<file path="config.mk">
export PLATFORM = ihp-sg13g2
export DESIGN_NAME = control_sequencer
export DESIGN_NICKNAME = d
export VERILOG_FILES = /design/src/rtl/control_sequencer.sv
export SDC_FILE = /design/constraint.sdc
export NUM_CORES = 1
export LEC_CHECK = 0
export BUFFER_PORTS_ARGS = -buffer_cell sg13g2_buf_2
export CORE_AREA = 22 22 85 88
export CTS_CLUSTER_SIZE = 6
export DETAILED_ROUTE_END_ITERATION = 10
export DIE_AREA = 0 0 107 110
export GPL_TIMING_DRIVEN = 0
export SLEW_MARGIN = 20
export SYNTH_ARGS = -nofsm -noshare
export SYNTH_HDL_FRONTEND = slang
export SYNTH_SLANG_ARGS = --single-unit
</file>
<file path="constraint.sdc">
create_clock -name clk -period 0.9 [get_ports clk]
set_input_delay 0.045 -clock clk [delete_from_list [all_inputs] [get_ports clk]]
set_output_delay 0.045 -clock clk [all_outputs]
set_load 0.05 [all_outputs]
</file>
<file path="src/rtl/control_sequencer.sv">
// control_sequencer: multi-cycle fetch/decode/execute controller for the 16-bit
// shared-bus CPU. Drives one bus enable plus latch strobes per cycle, runs the
// memory read/write handshake and resolves conditional branches from PSW Z/N.
module control_sequencer (
   input  logic       clk,
   input  logic       reset,
   input  logic [3:0] ir_opcode,
   input  logic [1:0] ir_cond,
   input  logic       psw_z,
   input  logic       psw_n,
   input  logic       mem_ready,
   output logic       pc_en,
   output logic       pc_latch,
   output logic       pc_inc,
   output logic       ir_latch,
   output logic       mar_latch,
   output logic       mdr_en,
   output logic       mdr_latch,
   output logic       mdr_load_mem,
   output logic       rs_en,
   output logic       rd_en,
   output logic       rd_latch,
   output logic       alu_a_latch,
   output logic       alu_en,
   output logic [2:0] alu_control,
   output logic       psw_en,
   output logic       psw_latch,
   output logic       mem_read,
   output logic       mem_write,
   output logic       halted
);

   typedef enum logic [3:0] {
      StFetch0, StFetch1, StFetch2, StDecode, StExA, StExB, StAddr, StRd,
      StLdWb, StWr0, StWr1, StBr, StMfPsw, StMtPsw, StHalt
   } state_e;

   // Pass-through ALU op; does not set flags, so the PSW holds outside EXA/EXB.
   localparam logic [2:0] AluPass = 3'b010;

   state_e state_q, state_d;
   logic   cond_true;

   // Branch condition from the flags as sampled in the BR cycle.
   always_comb begin
      cond_true = 1'b0;
      unique case (ir_cond)
         2'b00:   cond_true = 1'b1;
         2'b01:   cond_true = psw_z;
         2'b10:   cond_true = psw_n;
         default: cond_true = ~psw_z;
      endcase
   end

   // State register with synchronous reset back to FETCH0.
   always_ff @(posedge clk) begin
      if (reset) begin
         state_q <= StFetch0;
      end else begin
         state_q <= state_d;
      end
   end

   // Next-state logic.
   always_comb begin
      state_d = state_q;
      unique case (state_q)
         StFetch0: state_d = StFetch1;
         StFetch1: if (mem_ready) state_d = StFetch2;
         StFetch2: state_d = StDecode;
         StDecode: begin
            if (ir_opcode <= 4'd5) begin
               state_d = StExA;
            end else begin
               unique case (ir_opcode)
                  4'd6, 4'd7: state_d = StAddr;
                  4'd8:       state_d = StBr;
                  4'd9:       state_d = StHalt;
                  4'd10:      state_d = StMfPsw;
                  4'd11:      state_d = StMtPsw;
                  default:    state_d = StFetch0;
               endcase
            end
         end
         StExA:    state_d = StExB;
         StExB:    state_d = StFetch0;
         StAddr:   state_d = (ir_opcode == 4'd6) ? StRd : StWr0;
         StRd:     if (mem_ready) state_d = StLdWb;
         StLdWb:   state_d = StFetch0;
         StWr0:    state_d = StWr1;
         StWr1:    if (mem_ready) state_d = StFetch0;
         StBr:     state_d = StFetch0;
         StMfPsw:  state_d = StFetch0;
         StMtPsw:  state_d = StFetch0;
         StHalt:   state_d = StHalt;
         default:  state_d = StFetch0;
      endcase
   end

   // Output decode from the registered state; everything forced idle while reset is high.
   always_comb begin
      pc_en        = 1'b0;
      pc_latch     = 1'b0;
      pc_inc       = 1'b0;
      ir_latch     = 1'b0;
      mar_latch    = 1'b0;
      mdr_en       = 1'b0;
      mdr_latch    = 1'b0;
      mdr_load_mem = 1'b0;
      rs_en        = 1'b0;
      rd_en        = 1'b0;
      rd_latch     = 1'b0;
      alu_a_latch  = 1'b0;
      alu_en       = 1'b0;
      alu_control  = AluPass;
      psw_en       = 1'b0;
      psw_latch    = 1'b0;
      mem_read     = 1'b0;
      mem_write    = 1'b0;
      halted       = 1'b0;
      if (!reset) begin
         unique case (state_q)
            StFetch0: begin
               pc_en     = 1'b1;
               mar_latch = 1'b1;
            end
            StFetch1, StRd: begin
               mem_read     = 1'b1;
               mdr_load_mem = mem_ready;
            end
            StFetch2: begin
               mdr_en   = 1'b1;
               ir_latch = 1'b1;
               pc_inc   = 1'b1;
            end
            StExA, StExB: begin
               rs_en       = (state_q == StExA);
               alu_a_latch = (state_q == StExA);
               alu_en      = (state_q == StExB);
               rd_latch    = (state_q == StExB);
               unique case (ir_opcode)
                  4'd0:    alu_control = 3'b000;
                  4'd1:    alu_control = 3'b001;
                  4'd2:    alu_control = 3'b011;
                  4'd3:    alu_control = 3'b100;
                  4'd4:    alu_control = 3'b101;
                  4'd5:    alu_control = 3'b110;
                  default: alu_control = AluPass;
               endcase
            end
            StAddr: begin
               rs_en     = 1'b1;
               mar_latch = 1'b1;
            end
            StLdWb: begin
               mdr_en   = 1'b1;
               rd_latch = 1'b1;
            end
            StWr0: begin
               rd_en     = 1'b1;
               mdr_latch = 1'b1;
            end
            StWr1: mem_write = 1'b1;
            StBr: begin
               rs_en    = cond_true;
               pc_latch = cond_true;
            end
            StMfPsw: begin
               psw_en   = 1'b1;
               rd_latch = 1'b1;
            end
            StMtPsw: begin
               rs_en     = 1'b1;
               psw_latch = 1'b1;
            end
            StHalt:   halted = 1'b1;
            default:  ;
         endcase
      end
   end

endmodule

</file>
### Word-level counts from Yosys, hierarchy flattened

Index checks and enable logic that the tools add are counted.

| storage, ports and cells | value |
|---|---|
| latch bits | 0 |
| input bits | 11 |
| register bits | 4 |
| memories kept | 0 |
| RAM bits | 0 |
| output and inout port bits | 21 |
| logic and storage cells | 87 |
| memory bits (read-only) | 0 |

| cells by class | value |
|---|---|
| equality and inequality tests | 30 |
| $add $sub $neg | 0 |
| mux-type cells | 43 |
| bitwise operators | 1 |
| div/mod/pow operators | 0 |
| shifts and indexed selects | 0 |
| reductions and logical operators | 11 |
| magnitude comparators | 1 |
| $mul | 0 |

Operators by type and width:

| operator | number |
|---|---|
| == test 4 bit, second input constant | 11 |
| case mux 4 bit (10 select lines) | 1 |
| == test 4 x 3 -> 1 bit, second input constant | 8 |
| two-way mux 1 bit | 30 |
| two-way mux 4 bit | 5 |
| case mux 4 bit (5 select lines) | 1 |
| case mux 3 bit (6 select lines) | 1 |
| == test 4 x 2 -> 1 bit, second input constant | 4 |
| OR reduction 2 bit | 7 |
| == test 4 x 1 -> 1 bit, second input constant | 2 |
| logical NOT 4 bit | 2 |
| two-way mux 3 bit | 2 |
| != test 2 bit, second input constant | 3 |
| case mux 1 bit (3 select lines) | 2 |
| <= comparator 4 x 3 -> 1 bit, second input constant | 1 |
| AND reduction 3 bit | 1 |
| == test 2 x 1 -> 1 bit, second input constant | 1 |
| == test 2 bit, second input constant | 1 |
| logical NOT 2 bit | 1 |
| case mux 1 bit (2 select lines) | 1 |
| inverter 1 bit | 1 |

### Logic depth before layout (Yosys ltp)

Gate-level depths: netlist of run 1.

| depth | value |
|---|---|
| depth in word-level cells | 5 |
| mapped depth | 6 |
| mapped depth without buffers | 5 |

### Worst setup path after synthesis of run 1

OpenSTA, ideal clock, no wires.

| timing | value |
|---|---|
| path kind | register to output |
| from | register state_q[2] |
| to | output rs_en |
| stages on the path, launching flop included | 6 |
| buffers on the path | 1 |
| data arrival time | 1,288 ps |
| data required time | 855 ps |
| path slack | -433 ps |
| cells stage by stage | dfrbpq_1 -> buf_8 -> nor2_1 -> nand4_1 -> a221oi_1 -> a21o_1 |

| on the way | value |
|---|---|
| cells in the longest elaborated chain, start to end | 4 |
| elaborated cells on any way between the ends | 9 |
| those cells by class | eq/ne: 5; mux: 2; reduce/logical: 2 |

Ends and longest elaborated chain:

| item | RTL line | source |
|---|---|---|
| start, declared | 41 | `state_e state_q, state_d;` |
| start signal, assigned | 58 | `state_q <= StFetch0;` |
| start signal, assigned | 60 | `state_q <= state_d;` |
| == test 4 x 3 -> 1 bit (tied with other cells) | 122, 137 |  |
| OR reduction 2 bit (on tied branches) | - |  |
| case mux 1 bit (3 select lines) * | 122 | `unique case (state_q)` |
| two-way mux 1 bit * | 121 | `if (!reset) begin` |
| end, declared | 20 | `output logic rs_en,` |

Every way passes the cells marked *; elsewhere a longest branch is shown, timed or not.

### Final worst setup path of run 1

| timing | value |
|---|---|
| from | register state_q[2] |
| to | output psw_latch |

| on the way | value |
|---|---|
| cells in the longest elaborated chain, start to end | 3 |

Ends and longest elaborated chain:

| item | RTL line | source |
|---|---|---|
| == test 4 bit | 122 |  |
| two-way mux 1 bit | 122 |  |
| two-way mux 1 bit | 121 |  |
| end, declared | 27 | `output logic psw_latch,` |

Every way passes these cells.

==> results.toml, run 1 <==
[run_status]
status = "finished, violations left"
violations = "negative setup slack"

[placement]
dp_hpwl_um = 2840
port_buffers = 29
gp_congestion = 0.510
dpl.cell_count = 137

[final_layout]
syn_to_final_growth_pct = 106
final_common_cell = "buf_8"
fin_cells = 168
layout_common_cells = "buf_8, buf_1, buf_2, nor2_2"
largest_registers = "state_q (4)"
antenna_cells = 0
largest-register = "state_q"
final_nets = 181
largest_reg_flops = 4
layout-drive-gt1-share_pct = 53.0

[worst_setup_path]
reg2reg_slack_ps = -80
r2r_cells = 6
worstReg2RegEnd = "state_q[2]"
cp.required_ps = 850
start_kind = "flop"
r2r_start = "state_q[1]"
critical_path_class = "flop to output port"
end_kind = "output port"
cp_max_fo = 6
arrival_ps = 1030

[drt]
drtIter0Drc = 67
metal2Wirelength_um = 2240
firstDrtPassIters = 4
metal3_length_um = 1600
ant_nets = 0
drc = 0
num_vias = 979
wl_per_cell_um = 23.8
wl_metal4_um = 161
via_per_inst = 5.83
routed_wl_um = 4000

[die]
coreArea_mm2 = 0.00404
die_x_um = 107
start_util_pct = 28.2
die_y_um = 110
n_tap_cell = 0
dieArea_mm2 = 0.0118
pin_count = 32
fp-row-count = 17

[synth]
yosys_warnings = 1
synth-main-ff-cell = "dfrbpq_1"
synth_seq_cells = 4
synth_cell_types = 29
synthCells = 100
ys_seq_area_share_pct = 17.2
netlist_area_mm2 = 0.00114
syn_area_per_cell_um2 = 11.4

[global_routing]
first_global_vias = 889
track_usage_pct = 4.80
antenna_found_initial = 0
grt_overflow_total = 0
grt_pass1_wl_um = 6130
grt_max_degree = 9

[sta]
timing.fmax_mhz = 934
relSlewSlack_pct = 91.3
fin_skew_ps = 0.707
worstMarginPinSlew_ps = 217
rsz0062_at_grt = "yes"
drv_fanout = 0
period_needed_ps = 1070
fin_ws_ps = -171
hold_viol_final = 0
setup_viol = 22
timing.hold.ws_ps = 180
min_period_over_period_pct = 119
report.final.slew_viol_count = 0

[worst_hold_path]
min_from = "ir_opcode[1]"
whs_endpoint = "state_q[0]"
min_path_cells = 4
hp-class = "input pin to flop"

[clock_network]
cts_sinks = 4
htree_levels = 1
clk_pin_slew_ps = 30
clock_path_buffers = 2
cts_buffers = 3
clk_latency_ps = 140
cts-root-buf = "buf_2"
cts_tree = "done"

[job]
maxCapViolCount = 0

[power]
vdd_ir_drop_max_v = 0.00714
cellPowerDensity_mw_per_mm2 = 803
power_leakage_nw = 137
==> layout make-up <==
cell class | count | area [um^2]
flip-flops and latches | 4 | 203
plain buffers | 8 | 165
clock buffers | 3 | 27.2
inverters | 5 | 30.8
tie cells | 4 | 29.0
fillers | 214 | 1700
multi-input cells | 82 | 934
repair buffers | 62 | 951
==> stage by stage <==
| stage | TNS, ps | power (mW) | util, % | setup WS (ps) | area, um^2 |
|---|---|---|---|---|---|
| final | -2060 | 1.88 | 57.9 | -171 | 2340 |
| after global routing | -3610 | 1.98 | 57.9 | -260 | 2340 |
| after CTS | -1470 | 1.79 | 56.2 | -141 | 2270 |
| after detailed placement | -1810 | 1.19 | 38.9 | -235 | 1570 |
| after global placement | -232 | 1.16 | 38.0 | -90.4 | 1530 |
| after floorplan | -804 | 0.976 | - | -312 | 1270 |
==> Yosys cell counts (2+ instances only) <==
master	number	share of area, %
buf_8	2	4.1
buf_4	2	2.6
nand2_1	10	6.4
nand4_1	3	2.9
nand3_1	2	1.6
buf_2	2	1.6
and2_1	3	2.4
a221oi_1	4	5.1
nor2b_1	5	4.0
a21o_1	2	2.2
buf_1	2	1.3
o21ai_1	6	4.8
dfrbpq_1	4	17
nor3_1	6	4.8
a21oi_1	8	6.4
xnor2_1	4	5.1
nor4_1	4	3.8
nor2_1	15	9.6
inv_1	5	2.4
nand2b_1	2	1.6
==> critical path, stage by stage (launching register included) <==
cell      delay, ps
dfrbpq_2        200
buf_8            80
inv_1            90
nor2_1          140
nand2_2         110
nor2_1          120
buf_4           170
==> repair_timing <==
item                       4_1_cts  5_1_grt
setup endpoints to repair       24       24
pin swaps                       15        7
resized for setup               72        5
hold buffers                     0        0
setup buffers                   22        8
==> power by group <==
part / total, mW / switching [mW] / internal (mW)
clock network: 0.106 / 0.0407 / 0.0648
logic: 1.42 / 0.675 / 0.745
registers: 0.355 / 0.0385 / 0.316
total: 1.88 / 0.754 / 1.13
==> cells by family (layout without fill, tap and decap cells) <==
logic type	Yosys count	after routing	synth area share (%)
XOR/XNOR	5	5	6.38
other	1	4	0.638
AND/OR/NAND/NOR	54	54	41.5
AO/OA/AOI/OAI	22	22	20.7
multiplexers	1	1	1.59
buffers and inverters	13	78	12.0
flip-flops	4	4	17.2
==> worst max-delay path by stage <==
stage | from | endpoint | slack [ps] | cells after the start
2_1_floorplan | state_q[2] | rs_en | -310 | 5
3_3_place_gp | state_q[0] | state_q[2] | -90 | 5
3_5_place_dp | state_q[3] | alu_control[0] | -230 | 8
4_1_cts | state_q[3] | alu_control[0] | -140 | 8
5_1_grt | state_q[3] | alu_control[0] | -260 | 8
6_report | state_q[2] | psw_latch | -170 | 6
==> routing by layer <==
metal / global-route usage [%] / up-vias / part of all wire, %
Metal5: 0 / - / 0
Metal4: 0 / 0 / 4.0
Metal3: 6.11 / 45 / 40
Metal2: 14.0 / 452 / 56
Metal1: - / 482 / -
(Power assumes the default switching activity.)
==> run 2: changes to the inputs <==
--- a/config.mk
+++ b/config.mk
@@ -11,6 +11,7 @@
 export DETAILED_ROUTE_END_ITERATION = 10
 export DIE_AREA = 0 0 107 110
 export GPL_TIMING_DRIVEN = 0
+export SETUP_SLACK_MARGIN = 0.05
 export SLEW_MARGIN = 20
 export SYNTH_ARGS = -nofsm -noshare
 export SYNTH_HDL_FRONTEND = slang
==> run 2 against run 1 <==
The flow still finishes with violations (negative setup slack); count of clock-buffer cells in the layout unchanged; critical path depth up 2; cell count up 3.6%; clock skew up 1.1 ps; global-route usage up 0.19 points; clock power about the same; first-iteration DRC count up 45%; wire length up 9.8%; total power up 5.0%.
==> results.toml, run 2 (synthesized netlist as in run 1, its figures left out) <==
[placement]
place_area_mm2 = 0.00159
dp_hpwl_um = 2850
port_buffers = 29
gp_congestion = 0.508
place_ws_ps = -258

[final_layout]
final_common_cell = "buf_8"
fin_area_mm2 = 0.00244
layout-drive-gt1-share_pct = 53.4
ff_latch_area_um2 = 203
utilization_pct = 60.4
layout_common_cells = "buf_8, buf_1, buf_2, nor2_2, a21oi_1"
fillers = 212
largest-register = "state_q"
largest_reg_flops = 4
antenna_cells = 0
largest_registers = "state_q (4)"
multi_input_area_um2 = 931
syn_to_final_growth_pct = 114
final_nets = 187

[clock_network]
cts_sinks = 4
clock_path_buffers = 2
clk_latency_ps = 130
cts_buffers = 3
clk_pin_slew_ps = 30
cts-root-buf = "buf_2"
htree_levels = 1
cts_tree = "done"
cts_hold_buf = 0

[die]
n_tap_cell = 0
die_y_um = 110
dieArea_mm2 = 0.0118
die_x_um = 107
coreArea_mm2 = 0.00404
pin_count = 32
start_util_pct = 28.2
fp-row-count = 17

[worst_setup_path]
worstReg2RegEnd = "state_q[1]"
r2r_cells = 6
cp_max_fo = 7
cp.required_ps = 850
r2r_start = "state_q[2]"
crit_path_top_delay_cell = "dfrbpq_2"
critical_path_class = "flop to output port"
start_kind = "flop"
critPathBufInv = 3
crit_chain = "buf_8 > buf_16 > nor2_2 > nand2_2 > nor3_2 > o21ai_1 > nor2b_2 > buf_8"
arrival_ps = 1000
max_stage_delay_ps = 190
crit_path_frequent_cell = "buf_8"
cp_top_family = "simple AND/OR/NAND/NOR gates"
reg2reg_slack_ps = -140
end_kind = "output port"

[drt]
metal2Wirelength_um = 2420
drc = 0
num_vias = 1044
drtIter0Drc = 97
wl_metal4_um = 394
via_per_inst = 6.00
firstDrtPassIters = 5
routed_wl_um = 4390
ant_nets = 0
wl_per_cell_um = 25.2
metal3_length_um = 1570

[worst_hold_path]
whs_endpoint = "state_q[0]"
min_from = "ir_opcode[1]"
min_path_cells = 4
hp-class = "input pin to flop"

[sta]
report.final.slew_viol_count = 0
relSlewSlack_pct = 92.0
hold_viol_final = 0
worstMarginPinSlew_ps = 200
fin_ws_ps = -149
period_needed_ps = 1050
rsz0062_at_grt = "yes"
drv_fanout = 0
min_period_over_period_pct = 117
setup_viol = 24
timing.hold.ws_ps = 192
timing.fmax_mhz = 954
fin_skew_ps = 1.76

[power]
power_leakage_nw = 131
cellPowerDensity_mw_per_mm2 = 810
vdd_ir_drop_max_v = 0.00742

[global_routing]
grt_overflow_total = 0
track_usage_pct = 4.99
antenna_found_initial = 0
grt_max_degree = 9
first_global_vias = 921
grt_pass1_wl_um = 6340

[run_status]
violations = "negative setup slack"
status = "finished, violations left"

[job]
maxCapViolCount = 0
[run 2: tightest hold or removal path: stages]
cell and delay (ps):
buf_8 60, xnor2_1 70, nand3_1 60, a21oi_1 60
[run 2: layout make-up]
cell class,count,area share [%]
tie,4,1.19
inverter,5,1.56
sequential,4,8.33
multi-input combinational,82,38.2
timing repair buffer,68,42.3
buffer,8,7.37
clock buffer,3,1.12
[run 2: stage by stage]
| stage | instances | TNS (ps) | power (mW) |
|---|---|---|---|
| after floorplan | 103 | -804 | 0.980 |
| after global placement | 132 | -301 | 1.17 |
| after detailed placement | 137 | -2000 | 1.19 |
| after CTS | 163 | -1490 | 1.79 |
| after global routing | 174 | -3500 | 2.07 |
| final | 174 | -1980 | 1.98 |
[run 2: what timing repair did]
item,in CTS,in global routing
setup buffers,23,12
resized for setup,73,13
pin swaps,20,12
gates cloned,0,0
endpoints found under the setup margin,25,24
[run 2: where the power goes]
part | total [mW] | switching (mW) | internal, mW
Clock | 0.106 | 0.0409 | 0.0648
Sequential | 0.360 | 0.0438 | 0.316
Combinational | 1.51 | 0.704 | 0.805
Total | 1.98 | 0.789 | 1.19
[run 2: how the worst max path moves through the flow]
| stage | from | to | slack, ps | cells after the start |
|---|---|---|---|---|
| floorplan | state_q[2] | rs_en | -310 | 5 |
| CTS | state_q[3] | alu_control[0] | -160 | 8 |
| global route | state_q[3] | alu_control[0] | -230 | 8 |
| detailed placement | state_q[3] | alu_control[0] | -260 | 8 |
| global placement | state_q[0] | state_q[2] | -140 | 5 |
| finish | state_q[3] | alu_control[0] | -150 | 8 |
[run 2: layer usage]
layer | GRT usage (%) | share of wire (%)
Metal3 | 6.15 | 36
Metal5 | 0 | 0
Metal4 | 0 | 9.0
Metal2 | 14.8 | 55
==> run 3: changes to the inputs <==
--- a/config.mk
+++ b/config.mk
@@ -7,6 +7,7 @@
 export LEC_CHECK = 0
 export BUFFER_PORTS_ARGS = -buffer_cell sg13g2_buf_2
 export CORE_AREA = 22 22 85 88
+export CTS_CLUSTER_DIAMETER = 150
 export CTS_CLUSTER_SIZE = 6
 export DETAILED_ROUTE_END_ITERATION = 10
 export DIE_AREA = 0 0 107 110
==> constraint.sdc (replaced) <==
create_clock -name clk -period 1.4 [get_ports clk]
set_input_delay 0.07 -clock clk [delete_from_list [all_inputs] [get_ports clk]]
set_output_delay 0.07 -clock clk [all_outputs]
set_load 0.05 [all_outputs]
==> run 3 against run 2 <==
The run now ends clean; via count fell by 25%; register-to-register slack gained 440 ps; sequential power fell by 38%; design area is 38% lower; combinational power is 68% lower; total power down 61%.
==> results.toml, run 3 (synthesized netlist as in run 1, its figures left out) <==
[power]
combPwrFrac_pct = 62.4
power_frac_seq_pct = 28.8
power_leakage_nw = 162
vdd_ir_drop_max_v = 0.00405
cellPowerDensity_mw_per_mm2 = 513
total_power_mw = 0.773
swShare_pct = 46.9
p_switching_mw = 0.363
p_int_mw = 0.410
pwr-share-clk_pct = 8.8

[placement]
port_buffers = 29
gp_congestion = 0.526
dp_hpwl_um = 2640
place_area_mm2 = 0.00146
place_ws_ps = 248

[final_layout]
fillers = 291
final_nets = 153
largest-register = "state_q"
largest_registers = "state_q (4)"
multi_input_area_um2 = 807
fin_area_mm2 = 0.00151
largest_reg_flops = 4
layout-drive-gt1-share_pct = 32.1
syn_to_final_growth_pct = 32.5
layout_common_cells = "buf_2, nor2_1, nand2_1, a21oi_1"
antenna_cells = 0
ff_latch_area_um2 = 196
final_common_cell = "buf_2"

[global_routing]
track_usage_pct = 3.68
first_global_vias = 835
grt_pass1_wl_um = 4860
antenna_found_initial = 0
grt_max_degree = 9
grt_overflow_total = 0

[drt]
firstDrtPassIters = 3
ant_nets = 0
metal2Wirelength_um = 1740
wl_per_cell_um = 22.1
metal3_length_um = 1330
drtIter0Drc = 33
wl_metal4_um = 33
via_per_inst = 5.58
routed_wl_um = 3100
drc = 0
num_vias = 781

[worst_setup_path]
r2r_cells = 6
arrival_ps = 1170
crit_chain = "buf_4 > buf_1 > or2_1 > nor3_1 > buf_1 > buf_2"
end_kind = "output port"
start_kind = "flop"
max_stage_delay_ps = 200
cp_max_fo = 8
crit_path_frequent_cell = "buf_1"
worstReg2RegEnd = "state_q[1]"
r2r_start = "state_q[0]"
cp.required_ps = 1330
reg2reg_slack_ps = 300
crit_path_top_delay_cell = "dfrbpq_1"
critical_path_class = "flop to output port"

[die]
die_x_um = 107
n_tap_cell = 0
start_util_pct = 28.2
fp-row-count = 17
pin_count = 32
dieArea_mm2 = 0.0118
coreArea_mm2 = 0.00404
die_y_um = 110

[worst_hold_path]
min_path_cells = 2
min_from = "reset"
hp-class = "input pin to flop"
whs_endpoint = "state_q[2]"

[sta]
setup_viol = 0
tns_ps = 0
rsz0062_at_grt = "no"
drv_fanout = 0
fin_ws_ps = 164
timing.fmax_mhz = 809
timing.hold.ws_ps = 73.1
report.final.slew_viol_count = 0
period_needed_ps = 1240
worstMarginPinSlew_ps = 230
hold_viol_final = 0
fin_skew_ps = 0.377
relSlewSlack_pct = 90.8
min_period_over_period_pct = 88.3

[clock_network]
cts_sinks = 4
cts_setup_buffers = 0
clock_path_buffers = 2
htree_levels = 1
ctsResizeCount = 0
clk_latency_ps = 130
cts-root-buf = "buf_2"
cts_buffers = 3
cts_hold_buf = 0
clk_pin_slew_ps = 30
cts_tree = "done"

[job]
maxCapViolCount = 0

[run_status]
status = "finished clean"
[run 3: cell count changes in the layout (fill, tap and decap cells not counted), moves of 8 or more]
cell	delta
buf_2	+14
nor2_1	+8
buf_8	-25
buf_1	-18
nor2_2	-8
[run 3: power groups by stage]
stage          clock [mW]  combinational (mW)  sequential (mW)
2_1_floorplan           0               0.348            0.216
5_1_grt            0.0805               0.518            0.225
6_report           0.0681               0.482            0.222
3_5_place_dp            0               0.475            0.223
4_1_cts            0.0704               0.477            0.222
3_3_place_gp            0               0.460            0.223
[run 3: layer usage]
metal	global-route usage, %	vias to the layer above	part of all wire [%]
Metal5	0	-	0
Metal4	0	0	1.1
Metal3	5.89	11	43
Metal2	9.19	344	56
Metal1	-	426	-
[run 3: cell type report]
type,instances,area share [%]
tie cells,4,1.93
multi-input cells,82,53.5
plain buffers,8,7.22
clock buffers,3,1.81
flip-flops and latches,4,13.0
inverters,5,1.81
repair buffers,34,20.7
[run 3: how the worst max path moves through the flow]
stage	from	end	cells past startpoint
floorplan	state_q[3]	pc_inc	4
CTS	state_q[3]	alu_control[0]	8
global placement	state_q[1]	state_q[2]	5
detailed placement	state_q[3]	alu_control[0]	8
global route	state_q[3]	alu_control[0]	8
finish	state_q[3]	pc_inc	6
[run 3: critical path: cells and delay by family (launching register included)]
family | cells | cell delay (ps)
flops | 1 | 200
simple gates | 2 | 340
buf+inv | 4 | 480
[run 3: through the flow]
stage / cells / utilization [%]
2_1_floorplan: 103 / -
3_3_place_gp: 132 / 35.2
3_5_place_dp: 137 / 36.1
4_1_cts: 140 / 36.8
5_1_grt: 140 / 37.3
6_report: 140 / 37.3
